### config.mk
export PLATFORM = asap7
export DESIGN_NAME = serial_adder_flat
export DESIGN_NICKNAME = d
export VERILOG_FILES = /design/src/rtl/serial_adder_pkg.sv /design/src/rtl/serial_adder_if.sv /design/src/rtl/full_adder.sv /design/src/rtl/serial_adder.sv /design/src/flat_wrapper.sv
export SDC_FILE = /design/constraint.sdc
export NUM_CORES = 1
export LEC_CHECK = 0
export ABC_AREA = 1
export ABC_CLOCK_PERIOD_IN_PS = 270
export BUFFER_PORTS_ARGS = -buffer_cell BUFx2_ASAP7_75t_R
export CAP_MARGIN = 20
export CORE_MARGIN = 0.5
export CORE_UTILIZATION = 56
export CORNER = TC
export DETAILED_ROUTE_END_ITERATION = 16
export PLACE_DENSITY_LB_ADDON = 0.3
export SKIP_CTS_REPAIR_TIMING = 1
export SYNTH_ARGS = -nofsm -noshare
export SYNTH_HDL_FRONTEND = slang
export SYNTH_HIERARCHICAL = 1
export SYNTH_MINIMUM_KEEP_SIZE = 0
export SYNTH_SLANG_ARGS = --single-unit
### constraint.sdc
# times in ps, capacitances in fF
create_clock -name clk -period 270 [get_ports clk]
set_input_delay 67.5 -clock clk [delete_from_list [all_inputs] [get_ports clk]]
set_output_delay 67.5 -clock clk [all_outputs]
set_load 0.5 [all_outputs]
### src/rtl/serial_adder_pkg.sv
// Shared definitions for the bit-serial adder: FSM state encoding and default operand width.
package serial_adder_pkg;

  localparam int DEFAULT_WIDTH = 8;

  typedef enum logic [1:0] {
    S_IDLE = 2'd0,
    S_RUN  = 2'd1,
    S_DONE = 2'd2
  } state_t;

endpackage

### src/rtl/serial_adder_if.sv
// Request/result bundle of the bit-serial adder. The ovf signal exists only when
// SERIAL_ADDER_OVF_EN is defined.
interface serial_adder_if
  import serial_adder_pkg::*;
#(
  parameter int WIDTH = DEFAULT_WIDTH
) ();

  logic             start;
  logic [WIDTH-1:0] a;
  logic [WIDTH-1:0] b;
  logic             cin;
  logic             busy;
  logic             done;
  logic [WIDTH-1:0] sum;
  logic             cout;
`ifdef SERIAL_ADDER_OVF_EN
  logic             ovf;
`endif

  modport master (
    output start, a, b, cin,
`ifdef SERIAL_ADDER_OVF_EN
    input  ovf,
`endif
    input  busy, done, sum, cout
  );

  modport slave (
    input  start, a, b, cin,
`ifdef SERIAL_ADDER_OVF_EN
    output ovf,
`endif
    output busy, done, sum, cout
  );

endinterface

### src/rtl/full_adder.sv
// Existing 1-bit full adder cell; the serial adder evaluates one bit position per clock with it.
module full_adder (
  input  logic a,
  input  logic b,
  input  logic cin,
  output logic sum,
  output logic cout
);

  assign sum  = a ^ b ^ cin;
  assign cout = (a & b) | (cin & (a ^ b));

endmodule

### src/rtl/serial_adder.sv
// Bit-serial adder: one full_adder plus a carry register, LSB first, done pulse after WIDTH steps.
// Optional signed-overflow output enabled with SERIAL_ADDER_OVF_EN.
module serial_adder
  import serial_adder_pkg::*;
#(
  parameter int WIDTH = DEFAULT_WIDTH
) (
  input  logic           clk,
  input  logic           rst,
  serial_adder_if.slave  bus
);

  localparam int            CW       = $clog2(WIDTH);
  localparam logic [CW-1:0] CNT_LAST = CW'(WIDTH - 1);

  state_t           state_q, state_d;
  logic [WIDTH-1:0] a_q, a_d;
  logic [WIDTH-1:0] b_q, b_d;
  logic [WIDTH-1:0] sum_q, sum_d;
  logic             carry_q, carry_d;
  logic             cout_q, cout_d;
  logic [CW-1:0]    cnt_q, cnt_d;
  logic             fa_sum;
  logic             fa_cout;
`ifdef SERIAL_ADDER_OVF_EN
  logic             ovf_q, ovf_d;
`endif

  full_adder u_fa (
    .a    (a_q[0]),
    .b    (b_q[0]),
    .cin  (carry_q),
    .sum  (fa_sum),
    .cout (fa_cout)
  );

  // The A register doubles as the sum shift register: each step consumes its LSB
  // and fills its MSB with the new sum bit, so after WIDTH steps it holds the result.
  always_comb begin
    state_d = state_q;
    a_d     = a_q;
    b_d     = b_q;
    sum_d   = sum_q;
    carry_d = carry_q;
    cout_d  = cout_q;
    cnt_d   = cnt_q;
`ifdef SERIAL_ADDER_OVF_EN
    ovf_d   = ovf_q;
`endif
    case (state_q)
      S_IDLE, S_DONE: begin
        if (bus.start) begin
          state_d = S_RUN;
          a_d     = bus.a;
          b_d     = bus.b;
          carry_d = bus.cin;
          cnt_d   = '0;
        end else if (state_q == S_DONE) begin
          state_d = S_IDLE;
        end
      end
      S_RUN: begin
        a_d     = {fa_sum, a_q[WIDTH-1:1]};
        b_d     = {1'b0, b_q[WIDTH-1:1]};
        carry_d = fa_cout;
        if (cnt_q == CNT_LAST) begin
          state_d = S_DONE;
          sum_d   = {fa_sum, a_q[WIDTH-1:1]};
          cout_d  = fa_cout;
`ifdef SERIAL_ADDER_OVF_EN
          // On the last step carry_q is the carry into the MSB.
          ovf_d   = carry_q ^ fa_cout;
`endif
        end else begin
          cnt_d = cnt_q + CW'(1);
        end
      end
      default: state_d = S_IDLE;
    endcase
  end

  always_ff @(posedge clk) begin
    if (rst) begin
      state_q <= S_IDLE;
      a_q     <= '0;
      b_q     <= '0;
      sum_q   <= '0;
      carry_q <= 1'b0;
      cout_q  <= 1'b0;
      cnt_q   <= '0;
`ifdef SERIAL_ADDER_OVF_EN
      ovf_q   <= 1'b0;
`endif
    end else begin
      state_q <= state_d;
      a_q     <= a_d;
      b_q     <= b_d;
      sum_q   <= sum_d;
      carry_q <= carry_d;
      cout_q  <= cout_d;
      cnt_q   <= cnt_d;
`ifdef SERIAL_ADDER_OVF_EN
      ovf_q   <= ovf_d;
`endif
    end
  end

  assign bus.busy = (state_q == S_RUN);
  assign bus.done = (state_q == S_DONE);
  assign bus.sum  = sum_q;
  assign bus.cout = cout_q;
`ifdef SERIAL_ADDER_OVF_EN
  assign bus.ovf  = ovf_q;
`endif

endmodule

### src/flat_wrapper.sv
// flat-port wrapper written by rule: the top's interface ports become plain ports
module serial_adder_flat import serial_adder_pkg::*;
#(
  parameter int WIDTH = DEFAULT_WIDTH
)
  (clk, rst, bus_start, bus_a, bus_b, bus_cin, bus_busy, bus_done, bus_sum, bus_cout);
  serial_adder_if #(.WIDTH(WIDTH)) bus_i ();
  input  logic clk;
  input  logic rst;
  input wire logic [$bits(bus_i.start)-1:0] bus_start;
  input wire logic [$bits(bus_i.a)-1:0] bus_a;
  input wire logic [$bits(bus_i.b)-1:0] bus_b;
  input wire logic [$bits(bus_i.cin)-1:0] bus_cin;
  output wire logic [$bits(bus_i.busy)-1:0] bus_busy;
  output wire logic [$bits(bus_i.done)-1:0] bus_done;
  output wire logic [$bits(bus_i.sum)-1:0] bus_sum;
  output wire logic [$bits(bus_i.cout)-1:0] bus_cout;
  assign bus_i.start = bus_start;
  assign bus_i.a = bus_a;
  assign bus_i.b = bus_b;
  assign bus_i.cin = bus_cin;
  assign bus_busy = bus_i.busy;
  assign bus_done = bus_i.done;
  assign bus_sum = bus_i.sum;
  assign bus_cout = bus_i.cout;
  serial_adder #(.WIDTH(WIDTH)) u_core (.clk(clk), .rst(rst), .bus(bus_i));
endmodule
# ---- After elaboration in Yosys (flattened, before gate mapping)
# Cells that the tools add are included.
dict set report word_totals {
  register_bits 31
  latch_bits 0
  ram_bits 0
  mem_bits_ro 0
  inputBits 20
  out_inout_bits 11
  wordCells 40
  n_memories 0
}
dict set report classes {
  add_sub_neg 1
  multipliers 0
  div 0
  magnitude_cmp 0
  eq_ne 7
  shifts 0
  n_mux 13
  bitwise 5
  reduce_logical 7
}
# cell n
set op_table {}
lappend op_table {{8-bit one-hot mux with 2 select lines} 2}
lappend op_table {{8-bit 2-to-1 mux} 2}
lappend op_table {{2-bit 2-to-1 mux} 3}
lappend op_table {{3-bit 2-to-1 mux} 2}
lappend op_table {{3-bit one-hot mux with 2 select lines} 1}
lappend op_table {{2-bit AND reduction} 3}
lappend op_table {{2-bit != test, second input constant} 2}
lappend op_table {{2-bit one-hot mux with 2 select lines} 1}
lappend op_table {{3-bit by 1-bit adder with 3-bit output, second input constant} 1}
lappend op_table {{3-bit == test, second input constant} 1}
lappend op_table {{3-bit != test, second input constant} 1}
lappend op_table {{3-bit AND reduction} 1}
lappend op_table {{1-bit AND} 2}
lappend op_table {{2-bit by 1-bit == test with 1-bit output, second input constant} 1}
lappend op_table {{2-bit == test, second input constant} 1}
lappend op_table {{2-bit logical NOT} 1}
lappend op_table {{2-bit by 1-bit != test with 1-bit output, second input constant} 1}
lappend op_table {{1-bit one-hot mux with 2 select lines} 1}
lappend op_table {{2-bit nonzero test} 1}
lappend op_table {{2-bit OR reduction} 1}
lappend op_table {{1-bit bitwise XOR} 2}
lappend op_table {{1-bit 2-to-1 mux} 1}
lappend op_table {{1-bit OR} 1}

# ---- Depth between registers and ports, before layout
# Gate-level depths: netlist of the first run.
dict set report logic_depth {
  ltp_word 4
  mapped_depth 6
}

# ---- Hierarchy
# Netlist of the first run, hierarchy kept.
# module n_inst cells_each area_each_um2 seq_area_each_um2
set by_module_without_submodules {}
lappend by_module_without_submodules {serial_adder 1 174 23.605 9.040}
lappend by_module_without_submodules {full_adder 1 3 0.350 0.000}

# ---- Worst setup path before layout of the first run
# OpenSTA, ideal clock, no wires.
dict set report synth_path {
  path_type {register to register}
  startpoint {register u_core.b_q[0]}
  endpoint {register u_core.a_q[7]}
  arrival_ps 195.5
  required_time_ps 248.5
  setup_slack_ps 53.0
  stages_incl_launch_ff 7
  n_path_buf 0
  period_less_slack_ps 217.0
  cell_sequence {DFFHQNx1 > INVx1 > FAx1 > INVx3 > AND3x1 > AOI21x1 > AOI21x1}
}
dict set report synth_via {
  elab_chain_cells 3
}
# element line_no
set synth_lines {}
lappend synth_lines {{start, declared} serial_adder.sv:18} ;# logic [WIDTH-1:0] b_q, b_d;
lappend synth_lines {{start signal, assigned} serial_adder.sv:86} ;# b_q <= '0;
lappend synth_lines {{start signal, assigned} serial_adder.sv:97} ;# b_q <= b_d;
lappend synth_lines {{1-bit bitwise XOR (2 in series)} full_adder.sv:10} ;# assign sum = a ^ b ^ cin;
lappend synth_lines {{named net u_core.fa_sum} serial_adder.sv:23} ;# logic fa_sum;
lappend synth_lines {{8-bit one-hot mux with 2 select lines} serial_adder.sv:50} ;# case (state_q)
lappend synth_lines {{end signal, assigned} serial_adder.sv:85} ;# a_q <= '0;
lappend synth_lines {{end signal, assigned} serial_adder.sv:96} ;# a_q <= a_d;
lappend synth_lines {{end, declared} serial_adder.sv:17} ;# logic [WIDTH-1:0] a_q, a_d;
# The timed path passes the listed nets, and every way through them passes these cells.
# A chain may end at the register's enable or synchronous reset.

# ---- Worst setup path in the final report of the first run
dict set report layout_path {
  startpoint {register u_core.state_q[1]}
  endpoint {output port bus_busy}
}
dict set report layout_via {
  elab_chain_cells 1
}
# element line_no
set layout_lines {}
lappend layout_lines {{start, declared} serial_adder.sv:16} ;# state_t state_q, state_d;
lappend layout_lines {{start signal, assigned} serial_adder.sv:95} ;# state_q <= state_d;
lappend layout_lines {{2-bit by 1-bit == test with 1-bit output} serial_adder.sv:108} ;# assign bus.busy = (state_q == S_RUN);
lappend layout_lines {{end, declared} flat_wrapper.sv:14} ;# output wire logic [$bits(bus_i.busy)-1:0] bus_busy;
# No other way between the ends.

==> summary.txt, run 1 <==
Run status
  – Status: finished, final reports clean

Timing
  – Worst-Margin Slew: 109.0 ps
  – Layout Skew: 4.124 ps
  – Fin Setup TNS: 0 ps
  – FMAX: 3.860 GHz
  – Crit path time final: 259.1 ps
  – RSZ-0062 raised after global routing: no
  – Final worst-path cycle share: 95.96%
  – Max-slew headroom: 65.94%
  – Final setup viols: 0
  – Max-slew violation count: 0
  – Final Hold Viols: 0

Power and ir drop
  – Net Sw Power: 0.00008478 W
  – Clock power frac: 36.2%
  – Tot Pwr: 0.0003110 W
  – Combinational share of power: 16.5%
  – Register share of total power: 47.3%
  – Pint: 0.0002262 W
  – LEAKAGE: 23.12 nW
  – Pwr per Cell Area: 11130 nW/um2
  – Sw frac: 27.26%
  – IR drop worst, VDD: 2.184 mV

Logic synthesis
  – Post-synth top area share: 37.74%
  – Syn Area/Cell: 0.1353 um2
  – Leading area contributor after synthesis: DFFHQNx1
  – Syn_nets: 198
  – Flops & latches, synth: 31
  – Syn Inst Count: 177
  – Syn. warnings: 34
  – Top post-synthesis cells by area: DFFHQNx1, AOI21x1, NAND2x1
  – Sequential area share after synthesis: 37.74%
  – Syn Std Cell Area: 23.96 um2
  – Synth cell types: 23

Worst setup path
  – Reg2reg path depth: 4
  – CP startpoint: u_core/state_q[1]
  – CP endpoint kind: output pin
  – Reg2Reg Launch Point: u_core/state_q[0]
  – Critical R2R Capture: u_core/b_q[6]
  – WP data arrival: 192 ps
  – CP Capture Point: bus_busy
  – Setup crit start kind: flop
  – Worst Path Class, Setup: reg -> out
  – Crit-path max FO: 6
  – Worst reg-to-reg setup slack: 33 ps
  – Critical Path RT: 203 ps

Min path
  – Min-delay worst type: in -> reg
  – Min-delay src: bus_a[2]

Finish
  – Final core occ: 66.53%
  – Most common cell after layout, fill and taps aside: BUFx2
  – Fin cells: 258
  – Area delta synth->final: 16.62%
  – Design area: 27.94 um2
  – Ratio of cells with drive above 1 in the final layout: 28.57%
  – Antenna diodes: 0
  – Final Net Count: 230
  – Filler cells: 230
  – Leading cell types in the layout, fill and taps excluded: BUFx2, AOI21x1, DFFHQNx1

Placed design
  – Hpwl dp: 279 um
  – Routability cong.: 0.4793
  – # port buffers: 30
  – Placed insts: 250
  – Post-DP Area: 26.96 um2

Clocking
  – Clock sink count: 31
  – Later-pin clock latency in the skew report: 51 ps
  – Clk buf depth: 2
  – CTS tree: done
  – Clock transition at path regs: 32 ps
  – CTS Buf Count: 5
  – H-Tree Depth: 2
  – Clk root buf: BUFx2

Routing
  – Vias per Instance: 5.655
  – Routed vias: 1459
  – Final wirelength: 345 um
  – Post-DR wirelength/cell: 1.337 um
  – 1st-iter DRT viols: 21
  – DR pass1 iterations: 3
  – Post-route ant nets: 0
  – Drc violations: 0

Floorplanning
  – Row count: 24
  – Die width: 7.540 um
  – Initial Util: 57.05%
  – Core ar.: 41.99 um2
  – Die area: 56.85 um2
  – Die Y: 7.540 um
  – Top Ports: 31

Flow run
  – Max Cap Viol: 0

Global route
  – First-pass GRT wire length: 615 um
  – Gr ovfl total: 0
  – Vias in the first global route: 1488
  – All-Layer GR Usage: 8.634%
  – Largest net degree at the start of global routing: 18
==> layout make-up <==
cell class	count	area (um2)	share of cell area, %
multi-input combinational	104	12.32	44.10
clock buffer	8	0.9769	3.497
inverter	31	1.429	5.115
tap	48	1.400	5.010
sequential	31	9.040	32.36
timing repair buffer	36	2.770	9.916
==> kinds of logic (layout without fill, tap and decap cells) <==
| family | Yosys count | after routing | share of synthesized area [%] |
|---|---|---|---|
| AND/OR/NAND/NOR | 54 | 54 | 25.38 |
| AO/OA/AOI/OAI | 49 | 49 | 25.20 |
| buffers and inverters | 42 | 75 | 10.83 |
| flip-flops | 31 | 31 | 37.74 |
| adder cells (fa/ha/maj) | 1 | 1 | 0.8521 |
==> flip-flops by register name, indices dropped and copies added (netlist names) <==
register / count
u_core/a_q: 8
u_core/b_q: 8
u_core/bus.sum: 8
u_core/cnt_q: 3
u_core/state_q: 2
u_core/bus.cout: 1
u_core/carry_q: 1
==> power groups by stage <==
stage,Combinational (W),Clock [W],Sequential [W]
5_1_grt,0.0000536,0.000118,0.000147
3_5_place_dp,0.0000512,0,0.000153
6_report,0.0000513,0.000113,0.000147
4_1_cts,0.0000514,0.000114,0.000147
3_3_place_gp,0.0000504,0,0.000153
2_1_floorplan,0.0000446,0,0.000152
==> metal layers <==
layer  track usage, %  routed length (um)  up-vias
M1                  -                   -      623
M2              17.79                 137      760
M3              17.09                 170       60
M6                  0                   0        0
M5              3.849                  13        0
M7                  0                   0        -
M4              3.443                  24       16
==> per-stage QoR <==
stage                     hold WS (ps)  setup slack (ps)
after floorplan                  66.19             53.05
after global routing             32.36             1.761
after detailed placement         67.73             28.87
after CTS                        33.72             8.092
after global placement           67.92             33.77
final                            35.13             10.91
==> how the worst min path moves through the flow <==
stage	endpoint	slack, ps	cells past startpoint
finish	u_core/a_q[2]	35	3
global placement	u_core/b_q[3]	68	3
CTS	u_core/a_q[2]	34	3
global route	u_core/b_q[2]	32	3
detailed placement	u_core/b_q[0]	68	3
floorplan	u_core/b_q[0]	66	3
==> Yosys cell counts (all sizes together) <==
cell type / number
AOI21: 33
NAND2: 32
DFFHQN: 31
INV: 31
AOI22: 13
BUF: 11
NOR2: 9
NAND3: 6
AND3: 2
AO21: 2
NOR3: 2
OR3: 2
AND2: 1
FA: 1
OAI21: 1
==> worst max-delay path: stages, from the launching register on <==
cell and delay (ps):
DFFHQNx1 72, INVx2 18, NOR2x2 22, BUFx2 28
Power figures use the tool's default switching activity.
==> run 2: changes to the inputs <==
ABC_CLOCK_PERIOD_IN_PS = 290   (was 270)
CORE_ASPECT_RATIO = 1.2   (was unset)
clock period = 290 ps   (was 270 ps; I/O delays follow)
==> summary.txt, run 2 (synthesis gave the netlist of run 1 again) <==
Worst setup path
  – Setup crit start kind: flop
  – WP data arrival: 209 ps
  – Reg2reg path depth: 5
  – Reg2Reg Launch Point: u_core/state_q[1]
  – CP startpoint: u_core/state_q[1]
  – Critical Path RT: 218 ps
  – Worst Path Class, Setup: reg -> out
  – CP endpoint kind: output pin
  – Worst reg-to-reg setup slack: 45 ps
  – Crit-path max FO: 12

Floorplanning
  – Core ar.: 41.32 um2
  – Initial Util: 57.97%
  – Die Y: 8.164 um
  – Die width: 6.970 um
  – Row count: 26
  – Die area: 56.90 um2
  – Top Ports: 31

Routing
  – Drc violations: 0
  – Routed vias: 1460
  – Final wirelength: 350 um
  – DR pass1 iterations: 2
  – 1st-iter DRT viols: 48
  – Post-route ant nets: 0
  – Vias per Instance: 5.615
  – Post-DR wirelength/cell: 1.346 um

Flow run
  – Max Cap Viol: 0

Global route
  – Vias in the first global route: 1545
  – Gr ovfl total: 0
  – All-Layer GR Usage: 8.588%
  – Largest net degree at the start of global routing: 22
  – First-pass GRT wire length: 628 um

Clocking
  – Clk root buf: BUFx2
  – CTS Buf Count: 5
  – H-Tree Depth: 2
  – Clock sink count: 31
  – Clock transition at path regs: 29 ps
  – Clk buf depth: 2
  – Later-pin clock latency in the skew report: 50 ps
  – CTS tree: done

Timing
  – Final worst-path cycle share: 97.16%
  – Worst setup margin: 8.242 ps
  – Crit path time final: 281.8 ps
  – Final setup viols: 0
  – RSZ-0062 raised after global routing: no
  – Worst-Margin Slew: 114.4 ps
  – Fin Setup TNS: 0 ps
  – FMAX: 3.549 GHz
  – Max-slew violation count: 0
  – Final Hold Viols: 0
  – Max-slew headroom: 64.27%
  – Layout Skew: 4.224 ps

Finish
  – Ratio of cells with drive above 1 in the final layout: 27.88%
  – Fin cells: 260
  – Antenna diodes: 0
  – Most common cell after layout, fill and taps aside: BUFx2
  – Area delta synth->final: 15.52%
  – Leading cell types in the layout, fill and taps excluded: BUFx2, AOI21x1, DFFHQNx1
  – Final Net Count: 228

Placed design
  – # port buffers: 30
  – Routability cong.: 0.5007
  – Hpwl dp: 276.1 um
  – Placed insts: 252
  – Pre-CTS worst setup slack: 43.01 ps

Min path
  – Min-delay worst type: in -> reg
  – Min-delay src: bus_b[6]
  – Hold Path Cell Cnt: 3

Run status
  – Status: finished, final reports clean

Power and ir drop
  – LEAKAGE: 22.53 nW
  – Pwr per Cell Area: 9555 nW/um2
  – IR drop worst, VDD: 5.379 mV
[run 2: cell types whose count changed in the layout (fill, tap and decap cells not counted), sizes merged]
cell	change
BUF	-2
[run 2: critical path: stages (launching register included)]
cell,delay [ps]
DFFHQNx1,72
INVx2,16
NOR2x2,38
BUFx2,32
[run 2: path summary, 6_finish.rpt]
check,endpoint
max,bus_busy
min,u_core/b_q[6]
max reg2reg,u_core/bus.sum[0]
min reg2reg,u_core/b_q[6]
[run 2: layout make-up]
cell class                      instances  area, um2
Timing Repair Buffer                   34      2.654
Inverter                               31      1.429
Clock buffer                            8     0.7144
Sequential cell                        31      9.040
Fill cell                             219      13.65
Tap cell                               52      1.516
Multi-Input combinational cell        104      12.32
[run 2: metrics by stage]
| step | power (W) | hold slack [ps] | util, % | cell area, um2 |
|---|---|---|---|---|
| after floorplan | 0.0001831 | 66.19 | - | 23.95 |
| after global placement | 0.0001890 | 67.65 | 65.24 | 26.96 |
| after detailed placement | 0.0001898 | 68.10 | 65.24 | 26.96 |
| after CTS | 0.0002657 | 39.83 | 66.97 | 27.67 |
| after global routing | 0.0002711 | 38.56 | 66.97 | 27.67 |
| final | 0.0002644 | 41.05 | 66.97 | 27.67 |
[run 2: report_power, final]
part	internal, W	switching, W
Sequential	0.000134	0.00000346
Combinational	0.0000161	0.0000311
Clock	0.0000386	0.0000416
[run 2: routing by layer]
metal / wire length, um / GRT usage, % / vias up
M1: - / - / 619
M2: 134 / 17.11 / 777
M3: 183 / 18.11 / 44
M4: 17 / 3.072 / 20
M5: 14 / 3.349 / 0
M6: 0 / 0 / 0
M7: 0 / 0 / -
==> run 3: changes to the inputs <==
REMOVE_ABC_BUFFERS = 1   (was unset)
==> summary.txt, run 3 (synthesis gave the netlist of run 1 again) <==
Finish
  – Area delta synth->final: 17.71%
  – Ratio of cells with drive above 1 in the final layout: 30.56%
  – Antenna diodes: 0
  – Most common cell after layout, fill and taps aside: BUFx2
  – Leading cell types in the layout, fill and taps excluded: BUFx2, AOI21x1, DFFHQNx1
  – Fin cells: 268
  – Sequential cell area: 9.040 um2
  – Area of the multi-input gates: 12.32 um2
  – Final Net Count: 237
  – Filler cells: 220

Placed design
  – Placed insts: 253
  – # port buffers: 30
  – Hpwl dp: 278.7 um
  – Routability cong.: 0.5052

Min path
  – Min-delay worst type: in -> reg

Clocking
  – Later-pin clock latency in the skew report: 50 ps
  – Clk root buf: BUFx2
  – H-Tree Depth: 2
  – CTS Buf Count: 5
  – Clk buf depth: 2
  – CTS tree: done
  – Clock sink count: 31
  – Clock transition at path regs: 30 ps

Global route
  – Gr ovfl total: 0
  – Largest net degree at the start of global routing: 17
  – Vias in the first global route: 1525
  – First-pass GRT wire length: 634 um
  – All-Layer GR Usage: 8.838%

Timing
  – Max-slew violation count: 0
  – Crit path time final: 262.3 ps
  – RSZ-0062 raised after global routing: no
  – Worst-Margin Slew: 111.3 ps
  – Final worst-path cycle share: 90.46%
  – Max-slew headroom: 65.23%
  – FMAX: 3.812 GHz
  – Final setup viols: 0
  – Final Hold Viols: 0
  – Fin Setup TNS: 0 ps
  – Layout Skew: 4.230 ps
  – Worst hold slack: 40.86 ps

Worst setup path
  – Crit-path cells: INVx2 -> NOR2x2 -> BUFx2
  – Crit-path max FO: 9
  – Setup crit start kind: flop
  – CP endpoint kind: output pin
  – Slowest stage cell, crit path: DFFHQNx1
  – Worst Path Class, Setup: reg -> out
  – Worst Path Buf+Inv: 2
  – CP peak stage delay: 71 ps
  – Worst reg-to-reg setup slack: 43 ps
  – Critical Path RT: 218 ps
  – CP delay by family, top: flip-flops
  – WP data arrival: 190 ps

Routing
  – Final wirelength: 370 um
  – DR pass1 iterations: 2
  – Routed M4 length: 20 um
  – Post-DR wirelength/cell: 1.381 um
  – Drc violations: 0
  – Vias per Instance: 5.575
  – M3 routed wirelength: 202 um
  – Routed vias: 1494
  – Wl on M2: 134 um
  – 1st-iter DRT viols: 26
  – DR top layer: M5
  – Post-route ant nets: 0

Power and ir drop
  – Register share of total power: 54.3%
  – Pwr per Cell Area: 8962 nW/um2
  – Pint: 0.0001753 W
  – Net Sw Power: 0.00007738 W
  – Sw frac: 30.62%
  – Combinational share of power: 20.4%
  – Clock power frac: 25.4%
  – IR drop worst, VDD: 5.531 mV
  – LEAKAGE: 23.22 nW

Floorplanning
  – Die area: 56.90 um2
  – Die Y: 8.164 um
  – Top Ports: 31
  – Row count: 26
  – Die width: 6.970 um
  – Core ar.: 41.32 um2
  – Initial Util: 57.97%

Flow run
  – Max Cap Viol: 0

Run status
  – Status: finished, final reports clean
run 3: cell types whose count changed in the layout (fill, tap and decap cells not counted), sizes merged:
cell,before,now
BUF,42,49
INV,31,32
run 3: path summary, 6_finish.rpt:
| check | from | to | depth (start not counted) |
|---|---|---|---|
| min | bus_b[5] | u_core/b_q[5] | 3 |
| max | u_core/state_q[1] | bus_busy | 3 |
| min reg2reg | u_core/b_q[4] | u_core/b_q[3] | 3 |
| max reg2reg | u_core/state_q[1] | u_core/bus.sum[0] | 6 |
run 3: metrics by stage:
step                      cell area, um2  setup WS, ps  util, %  total power, W
after CTS                          27.50         6.672    66.55       0.0002500
after global routing               28.20         19.92    68.24       0.0002593
after floorplan                    22.79         17.69        -       0.0001759
final                              28.20         27.66    68.24       0.0002527
after global placement             26.99         43.68    65.31       0.0001893
after detailed placement           26.99         40.38    65.31       0.0001902
run 3: worst min-delay path, delay by kind of cell:
kind,cells,cell delay (ps)
compound gates,2,20
buf+inv,1,16
run 3: power by group through the flow:
stage	sequential (W)	combinational, W	clock (W)
5_1_grt	0.000137	0.0000540	0.0000678
3_5_place_dp	0.000143	0.0000476	0
3_3_place_gp	0.000142	0.0000468	0
2_1_floorplan	0.000142	0.0000337	0
4_1_cts	0.000137	0.0000477	0.0000652
6_report	0.000137	0.0000515	0.0000641
run 3: metal layers:
| layer | up-vias | global-route usage [%] |
|---|---|---|
| M1 | 636 | - |
| M2 | 785 | 17.48 |
| M3 | 53 | 18.77 |
| M4 | 20 | 3.219 |
| M5 | 0 | 3.272 |
| M6 | 0 | 0 |
| M7 | - | 0 |
run 3: area by class of cell:
type                            count  share of cell area (%)
Clock inverter                      1                  0.2585
Sequential cell                    31                   32.06
Multi-Input combinational cell    104                   43.69
Timing Repair Buffer               43                   12.00
Clock buffer                        6                   1.551
Tap cell                           52                   5.377
Inverter                           31                   5.067
